==> src/rtl/io_bus_pkg.sv <==
// io_bus_pkg: window offsets and STATUS register layout for io_bus_responder.
package io_bus_pkg;
    localparam logic [1:0] OFF_DATA   = 2'd0;
    localparam logic [1:0] OFF_STATUS = 2'd1;
    localparam int STS_TXF    = 0;
    localparam int STS_RXE    = 1;
    localparam int STS_TXOVF  = 2;
    localparam int STS_RXUDF  = 3;
    localparam int TXCNT_LSB  = 4;
    localparam int RXCNT_LSB  = 8;
    localparam int CNT_FIELD_W = 4;
endpackage

==> src/rtl/io_bus_responder_if.sv <==
// io_bus_responder_if: CPU bus plus TX/RX stream signals of the I/O responder.
interface io_bus_responder_if #(
    parameter int DATA_WIDTH = 16,
    parameter int ADDR_WIDTH = 6
);
    logic                  bus_we;
    logic                  bus_re;
    logic [ADDR_WIDTH-1:0] bus_addr;
    logic [DATA_WIDTH-1:0] bus_wdata;
    logic [DATA_WIDTH-1:0] bus_rdata;
    logic                  bus_hit;
    logic [DATA_WIDTH-1:0] tx_data;
    logic                  tx_valid;
    logic                  tx_ready;
    logic [DATA_WIDTH-1:0] rx_data;
    logic                  rx_valid;
    logic                  rx_ready;

    modport master (
        output bus_we, bus_re, bus_addr, bus_wdata, tx_ready, rx_data, rx_valid,
        input  bus_rdata, bus_hit, tx_data, tx_valid, rx_ready
    );

    modport slave (
        input  bus_we, bus_re, bus_addr, bus_wdata, tx_ready, rx_data, rx_valid,
        output bus_rdata, bus_hit, tx_data, tx_valid, rx_ready
    );
endinterface

==> src/rtl/io_bus_responder_sync_fifo.sv <==
// sync_fifo: first-word-fall-through FIFO; push when full and pop when empty are ignored.
module sync_fifo #(
    parameter int WIDTH = 16,
    parameter int DEPTH = 4,
    localparam int AW = $clog2(DEPTH),
    localparam int CW = AW + 1
) (
    input  logic             clk,
    input  logic             rst,
    input  logic             push,
    input  logic             pop,
    input  logic [WIDTH-1:0] din,
    output logic [WIDTH-1:0] dout,
    output logic             full,
    output logic             empty,
    output logic [CW-1:0]    count
);
    logic [WIDTH-1:0] r_mem [DEPTH];
    logic [AW-1:0]    r_wr_ptr;
    logic [AW-1:0]    r_rd_ptr;
    logic [CW-1:0]    r_count;
    logic             w_push;
    logic             w_pop;

    assign full   = r_count == CW'(DEPTH);
    assign empty  = r_count == '0;
    assign count  = r_count;
    assign dout   = r_mem[r_rd_ptr];
    assign w_push = push && !full;
    assign w_pop  = pop && !empty;

    // Storage is not reset: count and pointers alone define which entries are live.
    always_ff @(posedge clk) begin
        if (w_push) r_mem[r_wr_ptr] <= din;
    end

    always_ff @(posedge clk) begin
        if (rst) begin
            r_wr_ptr <= '0;
            r_rd_ptr <= '0;
            r_count  <= '0;
        end else begin
            r_wr_ptr <= r_wr_ptr + AW'(w_push);
            r_rd_ptr <= r_rd_ptr + AW'(w_pop);
            r_count  <= r_count + CW'(w_push) - CW'(w_pop);
        end
    end
endmodule

==> src/rtl/io_bus_responder.sv <==
// io_bus_responder: 4-word memory-mapped window bridging CPU bus accesses to TX/RX FIFO streams.
module io_bus_responder
    import io_bus_pkg::*;
#(
    parameter int                      DATA_WIDTH = 16,
    parameter int                      ADDR_WIDTH = 6,
    parameter logic [ADDR_WIDTH-1:0]   IO_BASE    = 6'h3C,
    parameter int                      FIFO_DEPTH = 4
) (
    input logic              clk,
    input logic              rst,
    io_bus_responder_if.slave bus
);
    localparam int CW = $clog2(FIFO_DEPTH) + 1;
    localparam logic [ADDR_WIDTH-3:0] BASE_HI = IO_BASE[ADDR_WIDTH-1:2];

    logic                  w_in_win;
    logic [1:0]            w_off;
    logic                  w_wr;
    logic                  w_rd;
    logic                  w_tx_push;
    logic                  w_tx_pop;
    logic                  w_tx_full;
    logic                  w_tx_empty;
    logic [CW-1:0]         w_tx_count;
    logic                  w_rx_push;
    logic                  w_rx_pop;
    logic                  w_rx_full;
    logic                  w_rx_empty;
    logic [CW-1:0]         w_rx_count;
    logic [DATA_WIDTH-1:0] w_rx_dout;
    logic                  w_tx_ovf_set;
    logic                  w_rx_udf_set;
    logic                  w_tx_ovf_clr;
    logic                  w_rx_udf_clr;
    logic [DATA_WIDTH-1:0] w_status;
    logic [DATA_WIDTH-1:0] w_rdata_nxt;
    logic                  r_tx_ovf;
    logic                  r_rx_udf;
    logic [DATA_WIDTH-1:0] r_rdata;
    logic                  r_hit;

    // Base is 4-aligned, so the window is a match on the upper address bits.
    assign w_in_win = bus.bus_addr[ADDR_WIDTH-1:2] == BASE_HI;
    assign w_off    = bus.bus_addr[1:0];
    assign w_wr     = bus.bus_we && w_in_win;
    assign w_rd     = bus.bus_re && !bus.bus_we && w_in_win;

    assign w_tx_push    = w_wr && w_off == OFF_DATA && !w_tx_full;
    assign w_tx_ovf_set = w_wr && w_off == OFF_DATA && w_tx_full;
    assign w_tx_pop     = bus.tx_valid && bus.tx_ready;
    assign w_rx_pop     = w_rd && w_off == OFF_DATA && !w_rx_empty;
    assign w_rx_udf_set = w_rd && w_off == OFF_DATA && w_rx_empty;
    assign w_rx_push    = bus.rx_valid && bus.rx_ready;
    assign w_tx_ovf_clr = w_wr && w_off == OFF_STATUS && bus.bus_wdata[STS_TXOVF];
    assign w_rx_udf_clr = w_wr && w_off == OFF_STATUS && bus.bus_wdata[STS_RXUDF];

    sync_fifo #(.WIDTH(DATA_WIDTH), .DEPTH(FIFO_DEPTH)) u_tx_fifo (
        .clk   (clk),
        .rst   (rst),
        .push  (w_tx_push),
        .pop   (w_tx_pop),
        .din   (bus.bus_wdata),
        .dout  (bus.tx_data),
        .full  (w_tx_full),
        .empty (w_tx_empty),
        .count (w_tx_count)
    );

    sync_fifo #(.WIDTH(DATA_WIDTH), .DEPTH(FIFO_DEPTH)) u_rx_fifo (
        .clk   (clk),
        .rst   (rst),
        .push  (w_rx_push),
        .pop   (w_rx_pop),
        .din   (bus.rx_data),
        .dout  (w_rx_dout),
        .full  (w_rx_full),
        .empty (w_rx_empty),
        .count (w_rx_count)
    );

    assign bus.tx_valid  = !w_tx_empty;
    assign bus.rx_ready  = !w_rx_full;
    assign bus.bus_rdata = r_rdata;
    assign bus.bus_hit   = r_hit;

    always_comb begin
        w_status = '0;
        w_status[STS_TXF]   = w_tx_full;
        w_status[STS_RXE]   = w_rx_empty;
        w_status[STS_TXOVF] = r_tx_ovf;
        w_status[STS_RXUDF] = r_rx_udf;
        w_status[TXCNT_LSB +: CNT_FIELD_W] = CNT_FIELD_W'(w_tx_count);
        w_status[RXCNT_LSB +: CNT_FIELD_W] = CNT_FIELD_W'(w_rx_count);
    end

    assign w_rdata_nxt = (w_off == OFF_DATA)   ? (w_rx_empty ? '0 : w_rx_dout) :
                         (w_off == OFF_STATUS) ? w_status : '0;

    // Sticky flags: a set event in the same cycle overrides a write-1-to-clear.
    always_ff @(posedge clk) begin
        if (rst) begin
            r_tx_ovf <= 1'b0;
            r_rx_udf <= 1'b0;
            r_rdata  <= '0;
            r_hit    <= 1'b0;
        end else begin
            r_tx_ovf <= w_tx_ovf_set ? 1'b1 : (w_tx_ovf_clr ? 1'b0 : r_tx_ovf);
            r_rx_udf <= w_rx_udf_set ? 1'b1 : (w_rx_udf_clr ? 1'b0 : r_rx_udf);
            r_rdata  <= w_rd ? w_rdata_nxt : '0;
            r_hit    <= w_rd;
        end
    end
endmodule

==> src/flat_wrapper.sv <==
// flat-port wrapper written by rule: the top's interface ports become plain ports
module io_bus_responder_flat import io_bus_pkg::*;
#(
    parameter int                      DATA_WIDTH = 16,
    parameter int                      ADDR_WIDTH = 6,
    parameter logic [ADDR_WIDTH-1:0]   IO_BASE    = 6'h3C,
    parameter int                      FIFO_DEPTH = 4
)
  (clk, rst, bus_bus_we, bus_bus_re, bus_bus_addr, bus_bus_wdata, bus_tx_ready, bus_rx_data, bus_rx_valid, bus_bus_rdata, bus_bus_hit, bus_tx_data, bus_tx_valid, bus_rx_ready);
  io_bus_responder_if #(.DATA_WIDTH(DATA_WIDTH), .ADDR_WIDTH(ADDR_WIDTH)) bus_i ();
  input logic clk;
  input logic rst;
  input wire logic [$bits(bus_i.bus_we)-1:0] bus_bus_we;
  input wire logic [$bits(bus_i.bus_re)-1:0] bus_bus_re;
  input wire logic [$bits(bus_i.bus_addr)-1:0] bus_bus_addr;
  input wire logic [$bits(bus_i.bus_wdata)-1:0] bus_bus_wdata;
  input wire logic [$bits(bus_i.tx_ready)-1:0] bus_tx_ready;
  input wire logic [$bits(bus_i.rx_data)-1:0] bus_rx_data;
  input wire logic [$bits(bus_i.rx_valid)-1:0] bus_rx_valid;
  output wire logic [$bits(bus_i.bus_rdata)-1:0] bus_bus_rdata;
  output wire logic [$bits(bus_i.bus_hit)-1:0] bus_bus_hit;
  output wire logic [$bits(bus_i.tx_data)-1:0] bus_tx_data;
  output wire logic [$bits(bus_i.tx_valid)-1:0] bus_tx_valid;
  output wire logic [$bits(bus_i.rx_ready)-1:0] bus_rx_ready;
  assign bus_i.bus_we = bus_bus_we;
  assign bus_i.bus_re = bus_bus_re;
  assign bus_i.bus_addr = bus_bus_addr;
  assign bus_i.bus_wdata = bus_bus_wdata;
  assign bus_i.tx_ready = bus_tx_ready;
  assign bus_i.rx_data = bus_rx_data;
  assign bus_i.rx_valid = bus_rx_valid;
  assign bus_bus_rdata = bus_i.bus_rdata;
  assign bus_bus_hit = bus_i.bus_hit;
  assign bus_tx_data = bus_i.tx_data;
  assign bus_tx_valid = bus_i.tx_valid;
  assign bus_rx_ready = bus_i.rx_ready;
  io_bus_responder #(.DATA_WIDTH(DATA_WIDTH), .ADDR_WIDTH(ADDR_WIDTH), .IO_BASE(IO_BASE), .FIFO_DEPTH(FIFO_DEPTH)) u_core (.clk(clk), .rst(rst), .bus(bus_i));
endmodule
==> config.mk <==
export PLATFORM = asap7
export DESIGN_NAME = io_bus_responder_flat
export DESIGN_NICKNAME = d
export VERILOG_FILES = /design/src/rtl/io_bus_pkg.sv /design/src/rtl/io_bus_responder_if.sv /design/src/rtl/io_bus_responder_sync_fifo.sv /design/src/rtl/io_bus_responder.sv /design/src/flat_wrapper.sv
export SDC_FILE = /design/constraint.sdc
export NUM_CORES = 1
export LEC_CHECK = 0
export BUFFER_PORTS_ARGS = -buffer_cell BUFx2_ASAP7_75t_R
export CELL_PAD_IN_SITES_DETAIL_PLACEMENT = 0
export CELL_PAD_IN_SITES_GLOBAL_PLACEMENT = 1
export CORE_MARGIN = 0.75
export CORE_UTILIZATION = 48
export CORNER = TC
export CTS_CLUSTER_SIZE = 8
export DETAILED_ROUTE_END_ITERATION = 10
export HOLD_SLACK_MARGIN = 3.0
export PLACE_DENSITY = 0.83
export SYNTH_ARGS = -nofsm -noshare
export SYNTH_HDL_FRONTEND = slang
export SYNTH_HIERARCHICAL = 1
export SYNTH_MINIMUM_KEEP_SIZE = 0
export SYNTH_SLANG_ARGS = --single-unit
==> constraint.sdc <==
# times in ps, capacitances in fF
create_clock -name clk -period 1260 [get_ports clk]
set_clock_uncertainty 15 [all_clocks]
set_input_delay 252 -clock clk [delete_from_list [all_inputs] [get_ports clk]]
set_output_delay 252 -clock clk [all_outputs]
set_load 2 [all_outputs]
==> reports/results.ini, run 1 <==
[critical_path]
crit_required_ps = 993
critPathSlowestCell = DFFHQNx2
reg2reg_from = u_core/u_rx_fifo/count[2]$_SDFF_PP0_
start_kind = flop
crit_chain = BUFx3 > NAND2x1 > OA211x2 > AO21x1 > BUFx2
path_buf_inv = 2
cpPeakStageDelay_ps = 115
worstSetupEndpointType = primary output
crit_start = u_core/u_tx_fifo/r_rd_ptr[0]$_SDFF_PP0_
path_delay_family = flip-flops
critical_path_class = flop to primary output
cp_max_fo = 40
crit_arrival_ps = 398

[synthesis]
synth_area_leaders = DFFHQNx1, AO21x1, AO21x2
synth_area_per_cell_um2 = 0.125
syn_area_um2 = 112
netlist.area_leader.share_pct = 41.9
yosysUniqueCellTypes = 36
yosysSeqAreaShare_pct = 41.9
synth-seq-cells = 161
ys_warn_count = 35
synth_cells = 894
netlist.top_cell.by_area = DFFHQNx1
syn_nets = 940

[timing]
finalHoldViolCount = 0
hold_ws_ps = 50.0
post-route-period-util_pct = 52.8
worst_slew_pin_slew_ps = 182
tns_ps = 0
max_clock_freq_mhz = 1500
grt_setup_unrepaired = no
slew_headroom_pct = 43.2
maxSlewViolCount = 0
min_period_ps = 665
setup_violations = 0

[global_route]
globalRoute.totalOverflow = 0
grt_usage_pct = 8.74
grt_pass1_wl_um = 3160
grt_max_degree = 45
first_global_vias = 6697

[power_and_ir_drop]
comb_power_share_pct = 25.8
clockPowerShare_pct = 28.7
p_per_area_nw_per_um2 = 4370
switching_power_mw = 0.146
leakagePower_nw = 110
power.internal_mw = 0.382
switching_share_pct = 27.6
ir_drop_uv = 1250
seq_power_share_pct = 45.5
p_total_mw = 0.528

[placed_design]
dp_cells = 1026
io_buffers = 78
hpwl_um = 1230
gp_congestion = 0.558

[clocking]
htreeDepth = 4
clock_sinks = 161
hold_buffers = 0
cts-buffers-inserted = 17
root_buffer = BUFx4
path_clk_slew_ps = 17
clk_latency_ps = 87
cts_tree = built
cts_buffer_depth = 2
postCtsSetupBuffers = 0
cts-resized-gates = 0

[drt]
drtAntennaViolNets = 0
drc = 0
routed_wl_um = 1960
routedWlPerCell_um = 1.85
vias_per_cell = 6.81
drt_iter0_drc = 167
drt_pass1_iterations = 4
m4WireLength_um = 124
dr_total_vias = 7200
m2_length_um = 851
routed-wl-m3_um = 927

[cells_and_area]
area.growth.synth_to_final_pct = 7.89
drive_above_1_share_pct = 32.5
antenna-diode-count = 0
fin_util_pct = 52.5
stdcell_count = 1057
nets = 979

[status]
status = finished, final reports clean

[die]
core_um2 = 230
die_w_um = 16.8
dieArea_um2 = 281
initial_core_util_pct = 48.6
die_h_um = 16.8
ioPinCount = 79
rows = 56

[hold_path]
hp-start = u_core/u_tx_fifo/r_mem[1][1]$_DFFE_PP_
min_path_type = flop to flop

[flow_run]
maxCapViolations = 0

==> through the flow <==
stage	area [um^2]	worst slack, ps
detailed placement	114	629
floorplan	112	688
finish	121	595
global placement	114	633
global route	121	581
CTS	121	602
==> worst paths after layout <==
path / slack [ps] / cells after the start / endpoint
worst max-delay path: 595 / 5 / bus_tx_data[12]
worst min-delay path: 50 / 2 / u_core/u_tx_fifo/r_mem[1][1]$_DFFE_PP_
worst max register to register: 797 / 10 / u_core/u_rx_fifo/count[2]$_SDFF_PP0_
worst min register to register: 50 / 2 / u_core/u_tx_fifo/r_mem[1][1]$_DFFE_PP_
==> sequential cells by signal (all words and copies together) (netlist names), 3 cells and up <==
name and cells:
u_core/u_rx_fifo/r_mem 64, u_core/bus.bus_rdata 16, u_core/u_tx_fifo/count 3, u_core/u_rx_fifo/count 3, u_core/u_tx_fifo/r_mem 64
==> cell type report <==
cell class / instances / area [um^2]
multi-input combinational: 532 / 51.7
clock buffer: 20 / 4.68
fill: 1255 / 109
sequential: 161 / 47.0
inverter: 141 / 6.23
clock inverter: 11 / 2.10
tap: 112 / 3.27
timing repair buffer: 80 / 5.86
==> cell families after synthesis <==
group | count (synthesis) | synth area share [%]
buffers and inverters | 201 | 11.9
DFF | 161 | 41.9
and+or+nand+nor | 264 | 21.4
AOI/OAI and AO/OA | 258 | 23.2
adders and majority gates | 2 | 0.365
xor gates and xnor gates | 8 | 1.17
==> power by group through the flow <==
| stage | combinational, mW | clock [mW] | sequential [mW] |
|---|---|---|---|
| 2_1_floorplan | 0.126 | 0 | 0.243 |
| 3_3_place_gp | 0.135 | 0 | 0.246 |
| 3_5_place_dp | 0.135 | 0 | 0.246 |
| 4_1_cts | 0.136 | 0.153 | 0.240 |
| 5_1_grt | 0.144 | 0.158 | 0.242 |
| 6_report | 0.136 | 0.152 | 0.240 |
==> metal layers <==
layer  up-vias  part of all wire (%)  GRT usage, %
M7           -                     0             0
M6           0                     0             0
M5           0                   3.0          2.55
M4          64                   6.3          2.46
M3         311                    47          17.4
M2        3842                    43          20.3
M1        2983                     -             -
==> tightest hold or removal path, delay by kind of cell (launching register included) <==
family / cells / cell delay [ps]
buf+inv: 1 / 9
compound gates: 1 / 21
flops: 1 / 49
==> cell usage in the layout (no fill, tap or decap), types with 3 or more instances in the layout <==
cell type and count:
NAND2x1 69, INVx1 138, NOR2x1 73, OA211x2 42, AO32x1 9, XNOR2x2 4
INVx5 3, DFFHQNx1 159, AO21x1 92, AO21x2 70, NAND2x2 6, OR3x1 4
BUFx2 78, OA21x2 39, OR2x2 4, AND2x2 20, BUFx24 3, AND4x1 4
AND3x1 76, BUFx10 16
==> synthesized netlist by cell type <==
cell	count
DFFHQNx1	161
INVx1	138
AO21x1	92
AND3x1	76
NOR2x1	73
AO21x2	70
NAND2x1	69
OA211x2	42
OA21x2	39
BUFx2	25
BUFx6f	21
AND2x2	20
AO32x1	9
NAND2x2	6
AND4x1	4
BUFx12f	4
BUFx3	4
BUFx4f	4
OR2x2	4
OR3x1	4
XNOR2x2	4
AND3x4	2
AOI211x1	2
BUFx8	2
FAx1	2
INVx2	2
NOR2x2	2
OAI21x1	2
OAI22x1	2
XOR2x1	2
XOR2x2	2
AND5x1	1
INVx3	1
NOR3x1	1
OR4x1	1
OR5x1	1
(Power assumes the default switching activity.)
==> inputs of run 2 (changes only) <==
--- a/config.mk
+++ b/config.mk
@@ -5,6 +5,7 @@
 export SDC_FILE = /design/constraint.sdc
 export NUM_CORES = 1
 export LEC_CHECK = 0
+export ABC_AREA = 1
 export BUFFER_PORTS_ARGS = -buffer_cell BUFx2_ASAP7_75t_R
 export CELL_PAD_IN_SITES_DETAIL_PLACEMENT = 0
 export CELL_PAD_IN_SITES_GLOBAL_PLACEMENT = 1
@@ -14,7 +15,7 @@
 export CTS_CLUSTER_SIZE = 8
 export DETAILED_ROUTE_END_ITERATION = 10
 export HOLD_SLACK_MARGIN = 3.0
-export PLACE_DENSITY = 0.83
+export PLACE_DENSITY = 0.82
 export SYNTH_ARGS = -nofsm -noshare
 export SYNTH_HDL_FRONTEND = slang
 export SYNTH_HIERARCHICAL = 1
==> constraint.sdc (replaced) <==
# times in ps, capacitances in fF
create_clock -name clk -period 685 [get_ports clk]
set_clock_uncertainty 15 [all_clocks]
set_input_delay 137 -clock clk [delete_from_list [all_inputs] [get_ports clk]]
set_output_delay 137 -clock clk [all_outputs]
set_load 2 [all_outputs]
==> reports/results.ini, run 2 <==
[clocking]
postCtsSetupBuffers = 0  ; unchanged
htreeDepth = 4  ; unchanged
clk_latency_ps = 86  ; about the same
cts-resized-gates = 0  ; unchanged
root_buffer = BUFx4
hold_buffers = 0  ; unchanged
clock_sinks = 161  ; unchanged
path_clk_slew_ps = 18  ; about the same
cts_tree = built
cts_buffer_depth = 2  ; unchanged
cts-buffers-inserted = 17  ; unchanged

[drt]
drc = 0  ; unchanged
drtAntennaViolNets = 0  ; unchanged
vias_per_cell = 7.21  ; +5.9%
drt_iter0_drc = 125  ; -25%
dr_total_vias = 7186  ; -0.19%
routed-wl-m3_um = 989  ; +6.7%
routed_wl_um = 2080  ; +6.2%
drt_pass1_iterations = 4  ; unchanged
m4WireLength_um = 163  ; +31%
routedWlPerCell_um = 2.09  ; +13%
m2_length_um = 900  ; +5.8%

[critical_path]
reg2reg_from = u_core/u_rx_fifo/count[1]$_SDFF_PP0_
r2r_slack_ps = 245  ; -552 ps
start_kind = flop
crit_chain = INVx1 > AO21x1 > AO21x1 > NAND2x1 > BUFx2
worstSetupEndpointType = primary output
crit_required_ps = 533  ; -460 ps
cp_common_cell = AO21x1
path_buf_inv = 2  ; unchanged
crit_arrival_ps = 405  ; +7 ps
path_delay_family = buffers and inverters
critical_path_class = flop to primary output
critPathSlowestCell = DFFHQNx1
cpPeakStageDelay_ps = 109  ; -6 ps
reg2regPathDepth = 10  ; unchanged
cp_max_fo = 18  ; -55%
worst_r2r_endpoint = u_core/u_rx_fifo/count[1]$_SDFF_PP0_

[hold_path]
min_path_type = flop to flop
holdPathEnd = u_core/u_rx_fifo/r_mem[1][11]$_DFFE_PP_
min_path_cells = 2  ; unchanged
hp-start = u_core/u_rx_fifo/r_mem[1][11]$_DFFE_PP_

[die]
rows = 55  ; -1.8%
core_um2 = 223  ; -3.2%
die_h_um = 16.6  ; -1.3%
die_w_um = 16.6  ; -1.3%
initial_core_util_pct = 48.9  ; +0.22 points
ioPinCount = 79  ; unchanged
dieArea_um2 = 274  ; -2.5%

[synthesis]
ys_warn_count = 35  ; unchanged
synth_area_per_cell_um2 = 0.132  ; +5.0%
syn_nets = 874  ; -7.0%
synth-seq-cells = 161  ; unchanged
yosysSeqAreaShare_pct = 43.1  ; +1.2 points
yosysUniqueCellTypes = 25  ; -31%
netlist.top_cell.by_area = DFFHQNx1
synth_area_leaders = DFFHQNx1, AO21x1, OAI21x1
ys.flop_type = DFFHQNx1
syn_area_um2 = 109  ; -2.7%
async_flop_share_pct = 0  ; unchanged
synthTopCellsByCount = AO21x1, DFFHQNx1, OAI21x1, INVx1, BUFx2
yosysMostFrequentCell = AO21x1
netlist.area_leader.share_pct = 43.1  ; +1.2 points
synth_cells = 828  ; -7.4%

[cells_and_area]
nets = 919  ; -6.1%
antenna-diode-count = 0  ; unchanged
num-fill-cells = 1214  ; -3.3%
layout_common_cells = AO21x1, DFFHQNx1, OAI21x1, INVx1, BUFx2
area.growth.synth_to_final_pct = 10.2
drive_above_1_share_pct = 17.8  ; -15 points
stdcell_area_um2 = 120  ; -0.61%
layout_commonest_cell = AO21x1

[global_route]
first_global_vias = 6817  ; +1.8%
grt_usage_pct = 9.42  ; +0.68 points
globalRoute.totalOverflow = 0  ; unchanged
grt_pass1_wl_um = 3350  ; +6.0%
grt_max_degree = 36  ; -20%

[placed_design]
placed_area_um2 = 113  ; -0.97%
hpwl_um = 1300  ; +6.0%
io_buffers = 78  ; unchanged
gp_congestion = 0.523  ; -6.4%

[timing]
slew_headroom_pct = 25.3  ; -18 points
grt_setup_unrepaired = no
post-route-period-util_pct = 81.3
max_clock_freq_mhz = 1800
worst_slew_pin_slew_ps = 239  ; +57.4 ps
tns_ps = 0  ; unchanged
setup_violations = 0  ; unchanged
finalHoldViolCount = 0  ; unchanged
maxSlewViolCount = 0  ; unchanged
min_period_ps = 557

[power_and_ir_drop]
p_per_area_nw_per_um2 = 8010  ; +83%
leakagePower_nw = 104  ; -5.2%
ir_drop_uv = 2510  ; +100%

[status]
status = finished, final reports clean

[flow_run]
maxCapViolations = 0  ; unchanged

==> run 2: worst min-delay path, cell delays in order, from the launching register on <==
cell      delay, ps
DFFHQNx1         51
AO21x1           18
OAI21x1           7
==> run 2: through the flow <==
step / util [%] / power [mW] / hold WS, ps / cells / worst slack, ps
floorplan: - / 0.662 / 46.1 / 828 / 266
global placement: 50.7 / 0.687 / 47.3 / 964 / 201
detailed placement: 50.7 / 0.689 / 47.6 / 964 / 196
CTS: 53.9 / 0.966 / 47.7 / 996 / 127
global route: 53.9 / 0.991 / 49.0 / 996 / 110
finish: 53.9 / 0.962 / 47.3 / 996 / 128
==> run 2: power by group <==
group / internal [mW] / switching (mW) / total (mW) / leakage [nW]
clock network: 0.163 / 0.122 / 0.284 / 9.01
logic: 0.119 / 0.126 / 0.245 / 59.6
registers: 0.398 / 0.0341 / 0.432 / 35.6
==> run 2: layout make-up <==
cell class | count | area, um^2 | share of cell area (%)
clock buffer | 21 | 4.88 | 4.07
clock inverter | 11 | 2.26 | 1.88
inverter | 82 | 3.60 | 3.00
multi-input combinational | 526 | 52.9 | 44.0
sequential | 161 | 46.9 | 39.1
tap | 110 | 3.21 | 2.67
timing repair buffer | 85 | 6.30 | 5.25
==> run 2: worst max-delay path by stage <==
stage                                                       start  cells past startpoint                                 endpoint  slack (ps)
after CTS                 u_core/u_tx_fifo/r_rd_ptr[1]$_SDFF_PP0_                      5                           bus_tx_data[3]         127
final                     u_core/u_tx_fifo/r_rd_ptr[1]$_SDFF_PP0_                      5                           bus_tx_data[3]         128
after floorplan                                   bus_bus_addr[0]                     10     u_core/u_rx_fifo/count[1]$_SDFF_PP0_         266
after global placement                            bus_bus_addr[3]                      9  u_core/u_tx_fifo/r_mem[2][13]$_DFFE_PP_         201
after global routing      u_core/u_tx_fifo/r_rd_ptr[1]$_SDFF_PP0_                      5                           bus_tx_data[3]         110
after detailed placement                          bus_bus_addr[5]                      9  u_core/u_tx_fifo/r_mem[2][12]$_DFFE_PP_         196
==> run 2: cells by family (layout without fill, tap and decap cells) <==
kind of cell,after synthesis,count (layout),synth area share [%]
fa+ha+maj,2,2,0.375
simple gates,104,104,9.82
flops,161,161,43.1
compound gates,416,416,37.8
buf+inv,141,199,8.35
xor+xnor,4,4,0.589
==> run 2: metal layers <==
metal	part of all wire, %	vias up	track usage (%)
M1	-	2881	-
M2	43	3912	23.4
M3	48	350	18.1
M4	7.8	43	2.56
M5	1.3	0	1.93
M6	0	0	0
M7	0	-	0
==> inputs of run 3 (changes only) <==
==> constraint.sdc (replaced) <==
# times in ps, capacitances in fF
create_clock -name clk -period 580 [get_ports clk]
set_clock_uncertainty 15 [all_clocks]
set_input_delay 116 -clock clk [delete_from_list [all_inputs] [get_ports clk]]
set_output_delay 116 -clock clk [all_outputs]
set_load 2 [all_outputs]
==> reports/results.ini, run 3 (synthesized netlist as in run 2, its figures left out) <==
[status]
status = finished, final reports clean

[cells_and_area]
layout_commonest_cell = AO21x1
area.growth.synth_to_final_pct = 9.37
stdcell_count = 998  ; +0.20%
nets = 921  ; +0.22%
drive_above_1_share_pct = 18.0  ; +0.19 points
num-fill-cells = 1207  ; -0.58%
stdcell_area_um2 = 119  ; -0.79%
antenna-diode-count = 0  ; unchanged
layout_common_cells = AO21x1, DFFHQNx1, OAI21x1, INVx1, BUFx2

[critical_path]
crit_required_ps = 449  ; -84 ps
r2r_slack_ps = 149  ; -96 ps
crit_start = u_core/u_tx_fifo/r_rd_ptr[1]$_SDFF_PP0_
critical_path_class = flop to primary output
start_kind = flop
reg2regPathDepth = 10  ; unchanged
crit_arrival_ps = 350  ; -55 ps
cp_max_fo = 18  ; unchanged
worstSetupEndpointType = primary output
reg2reg_from = u_core/u_rx_fifo/count[1]$_SDFF_PP0_
worst_r2r_endpoint = u_core/u_rx_fifo/count[1]$_SDFF_PP0_

[drt]
dr_total_vias = 7279  ; +1.3%
routedWlPerCell_um = 2.12  ; +1.7%
drt_pass1_iterations = 4  ; unchanged
drtAntennaViolNets = 0  ; unchanged
routed_wl_um = 2120  ; +1.9%
drt_iter0_drc = 169  ; +35%
m4WireLength_um = 165  ; +1.2%
vias_per_cell = 7.29  ; +1.1%
m2_length_um = 921  ; +2.3%
routed-wl-m3_um = 1000  ; +1.4%
drc = 0  ; unchanged

[hold_path]
min_path_cells = 2  ; unchanged
min_path_type = flop to flop
holdPathEnd = u_core/u_tx_fifo/r_mem[2][1]$_DFFE_PP_
hp-start = u_core/u_tx_fifo/r_mem[2][1]$_DFFE_PP_

[timing]
setup_violations = 0  ; unchanged
post-route-period-util_pct = 82.9
worst_slew_pin_slew_ps = 248  ; +9.04 ps
worst_slack_ps = 99.1  ; -29.1 ps
maxSlewViolCount = 0  ; unchanged
tns_ps = 0  ; unchanged
slew_headroom_pct = 22.5  ; -2.8 points
min_period_ps = 481
max_clock_freq_mhz = 2080
grt_setup_unrepaired = no
finalHoldViolCount = 0  ; unchanged

[clocking]
cts_buffer_depth = 2  ; unchanged
clk_latency_ps = 86  ; about the same
root_buffer = BUFx4
postCtsSetupBuffers = 0  ; unchanged
path_clk_slew_ps = 17  ; about the same
cts-resized-gates = 0  ; unchanged
htreeDepth = 4  ; unchanged
hold_buffers = 0  ; unchanged
cts_tree = built
clock_sinks = 161  ; unchanged
cts-buffers-inserted = 17  ; unchanged

[global_route]
grt_max_degree = 36  ; unchanged
first_global_vias = 6830  ; +0.19%
grt_pass1_wl_um = 3390  ; +1.0%
globalRoute.totalOverflow = 0  ; unchanged
grt_usage_pct = 9.50  ; +0.081 points

[die]
die_w_um = 16.6  ; unchanged
initial_core_util_pct = 48.9  ; unchanged
core_um2 = 223  ; unchanged
rows = 55  ; unchanged
ioPinCount = 79  ; unchanged
dieArea_um2 = 274  ; unchanged
die_h_um = 16.6  ; unchanged

[flow_run]
maxCapViolations = 0  ; unchanged

[power_and_ir_drop]
leakagePower_nw = 104  ; -0.43%
p_total_mw = 1.11  ; +16%
p_per_area_nw_per_um2 = 9350  ; +17%
ir_drop_uv = 3010  ; +20%

[placed_design]
dp_cells = 966  ; +0.21%
gp_congestion = 0.537  ; +2.7%
io_buffers = 78  ; unchanged
hpwl_um = 1330  ; +2.1%
pre_cts_ws_ps = 129  ; -67.6 ps
placed_area_um2 = 113  ; +0.15%

[run 3: cell count changes in the layout (fill, tap and decap cells not counted)]
cell          change
INVx3             +2
BUFx3             +2
INVx6             -1
BUFx24            -1
BUFx2             +1
INVx5             +2
CKINVDCx6p67      -1
CKINVDCx5p33      -2
[run 3: through the flow]
step	hold WS, ps	util [%]
after floorplan	46.1	-
after global placement	47.2	50.7
after detailed placement	47.5	50.7
after CTS	46.3	53.4
after global routing	43.8	53.4
final	47.4	53.4
[run 3: how the worst max path moves through the flow]
stage / endpoint / cells after the start
after floorplan: u_core/u_rx_fifo/count[1]$_SDFF_PP0_ / 12
after global placement: u_core/u_rx_fifo/count[2]$_SDFF_PP0_ / 10
after detailed placement: u_core/u_rx_fifo/count[2]$_SDFF_PP0_ / 10
after CTS: bus_tx_data[3] / 6
after global routing: bus_tx_data[3] / 6
final: bus_tx_data[3] / 6
[run 3: layout make-up]
type | instances | area (um^2) | share of cell area (%)
clock inverter | 11 | 1.50 | 1.26
sequential | 161 | 46.9 | 39.4
multi-input combinational | 526 | 52.9 | 44.4
timing repair buffer | 87 | 6.47 | 5.43
tap | 110 | 3.21 | 2.69
clock buffer | 21 | 4.52 | 3.79
inverter | 82 | 3.60 | 3.02
[run 3: worst max-delay path, cell delays in order (launching register included)]
cell and delay (ps):
DFFHQNx1 51, BUFx3 36, INVx1 69, AO21x1 39, AO21x1 24, NAND2x1 18, BUFx2 24
[run 3: power breakdown]
group	internal, mW	total, mW	switching (mW)
registers	0.471	0.511	0.0405
clock network	0.175	0.313	0.138
logic	0.141	0.289	0.149
total	0.786	1.11	0.327
[run 3: routing by layer]
layer | track usage [%] | up-vias | share of wire [%]
M1 | - | 2885 | -
M2 | 23.9 | 3991 | 43
M3 | 18.0 | 353 | 47
M4 | 2.67 | 50 | 7.8
M5 | 1.83 | 0 | 1.4
M6 | 0 | 0 | 0
M7 | 0 | - | 0
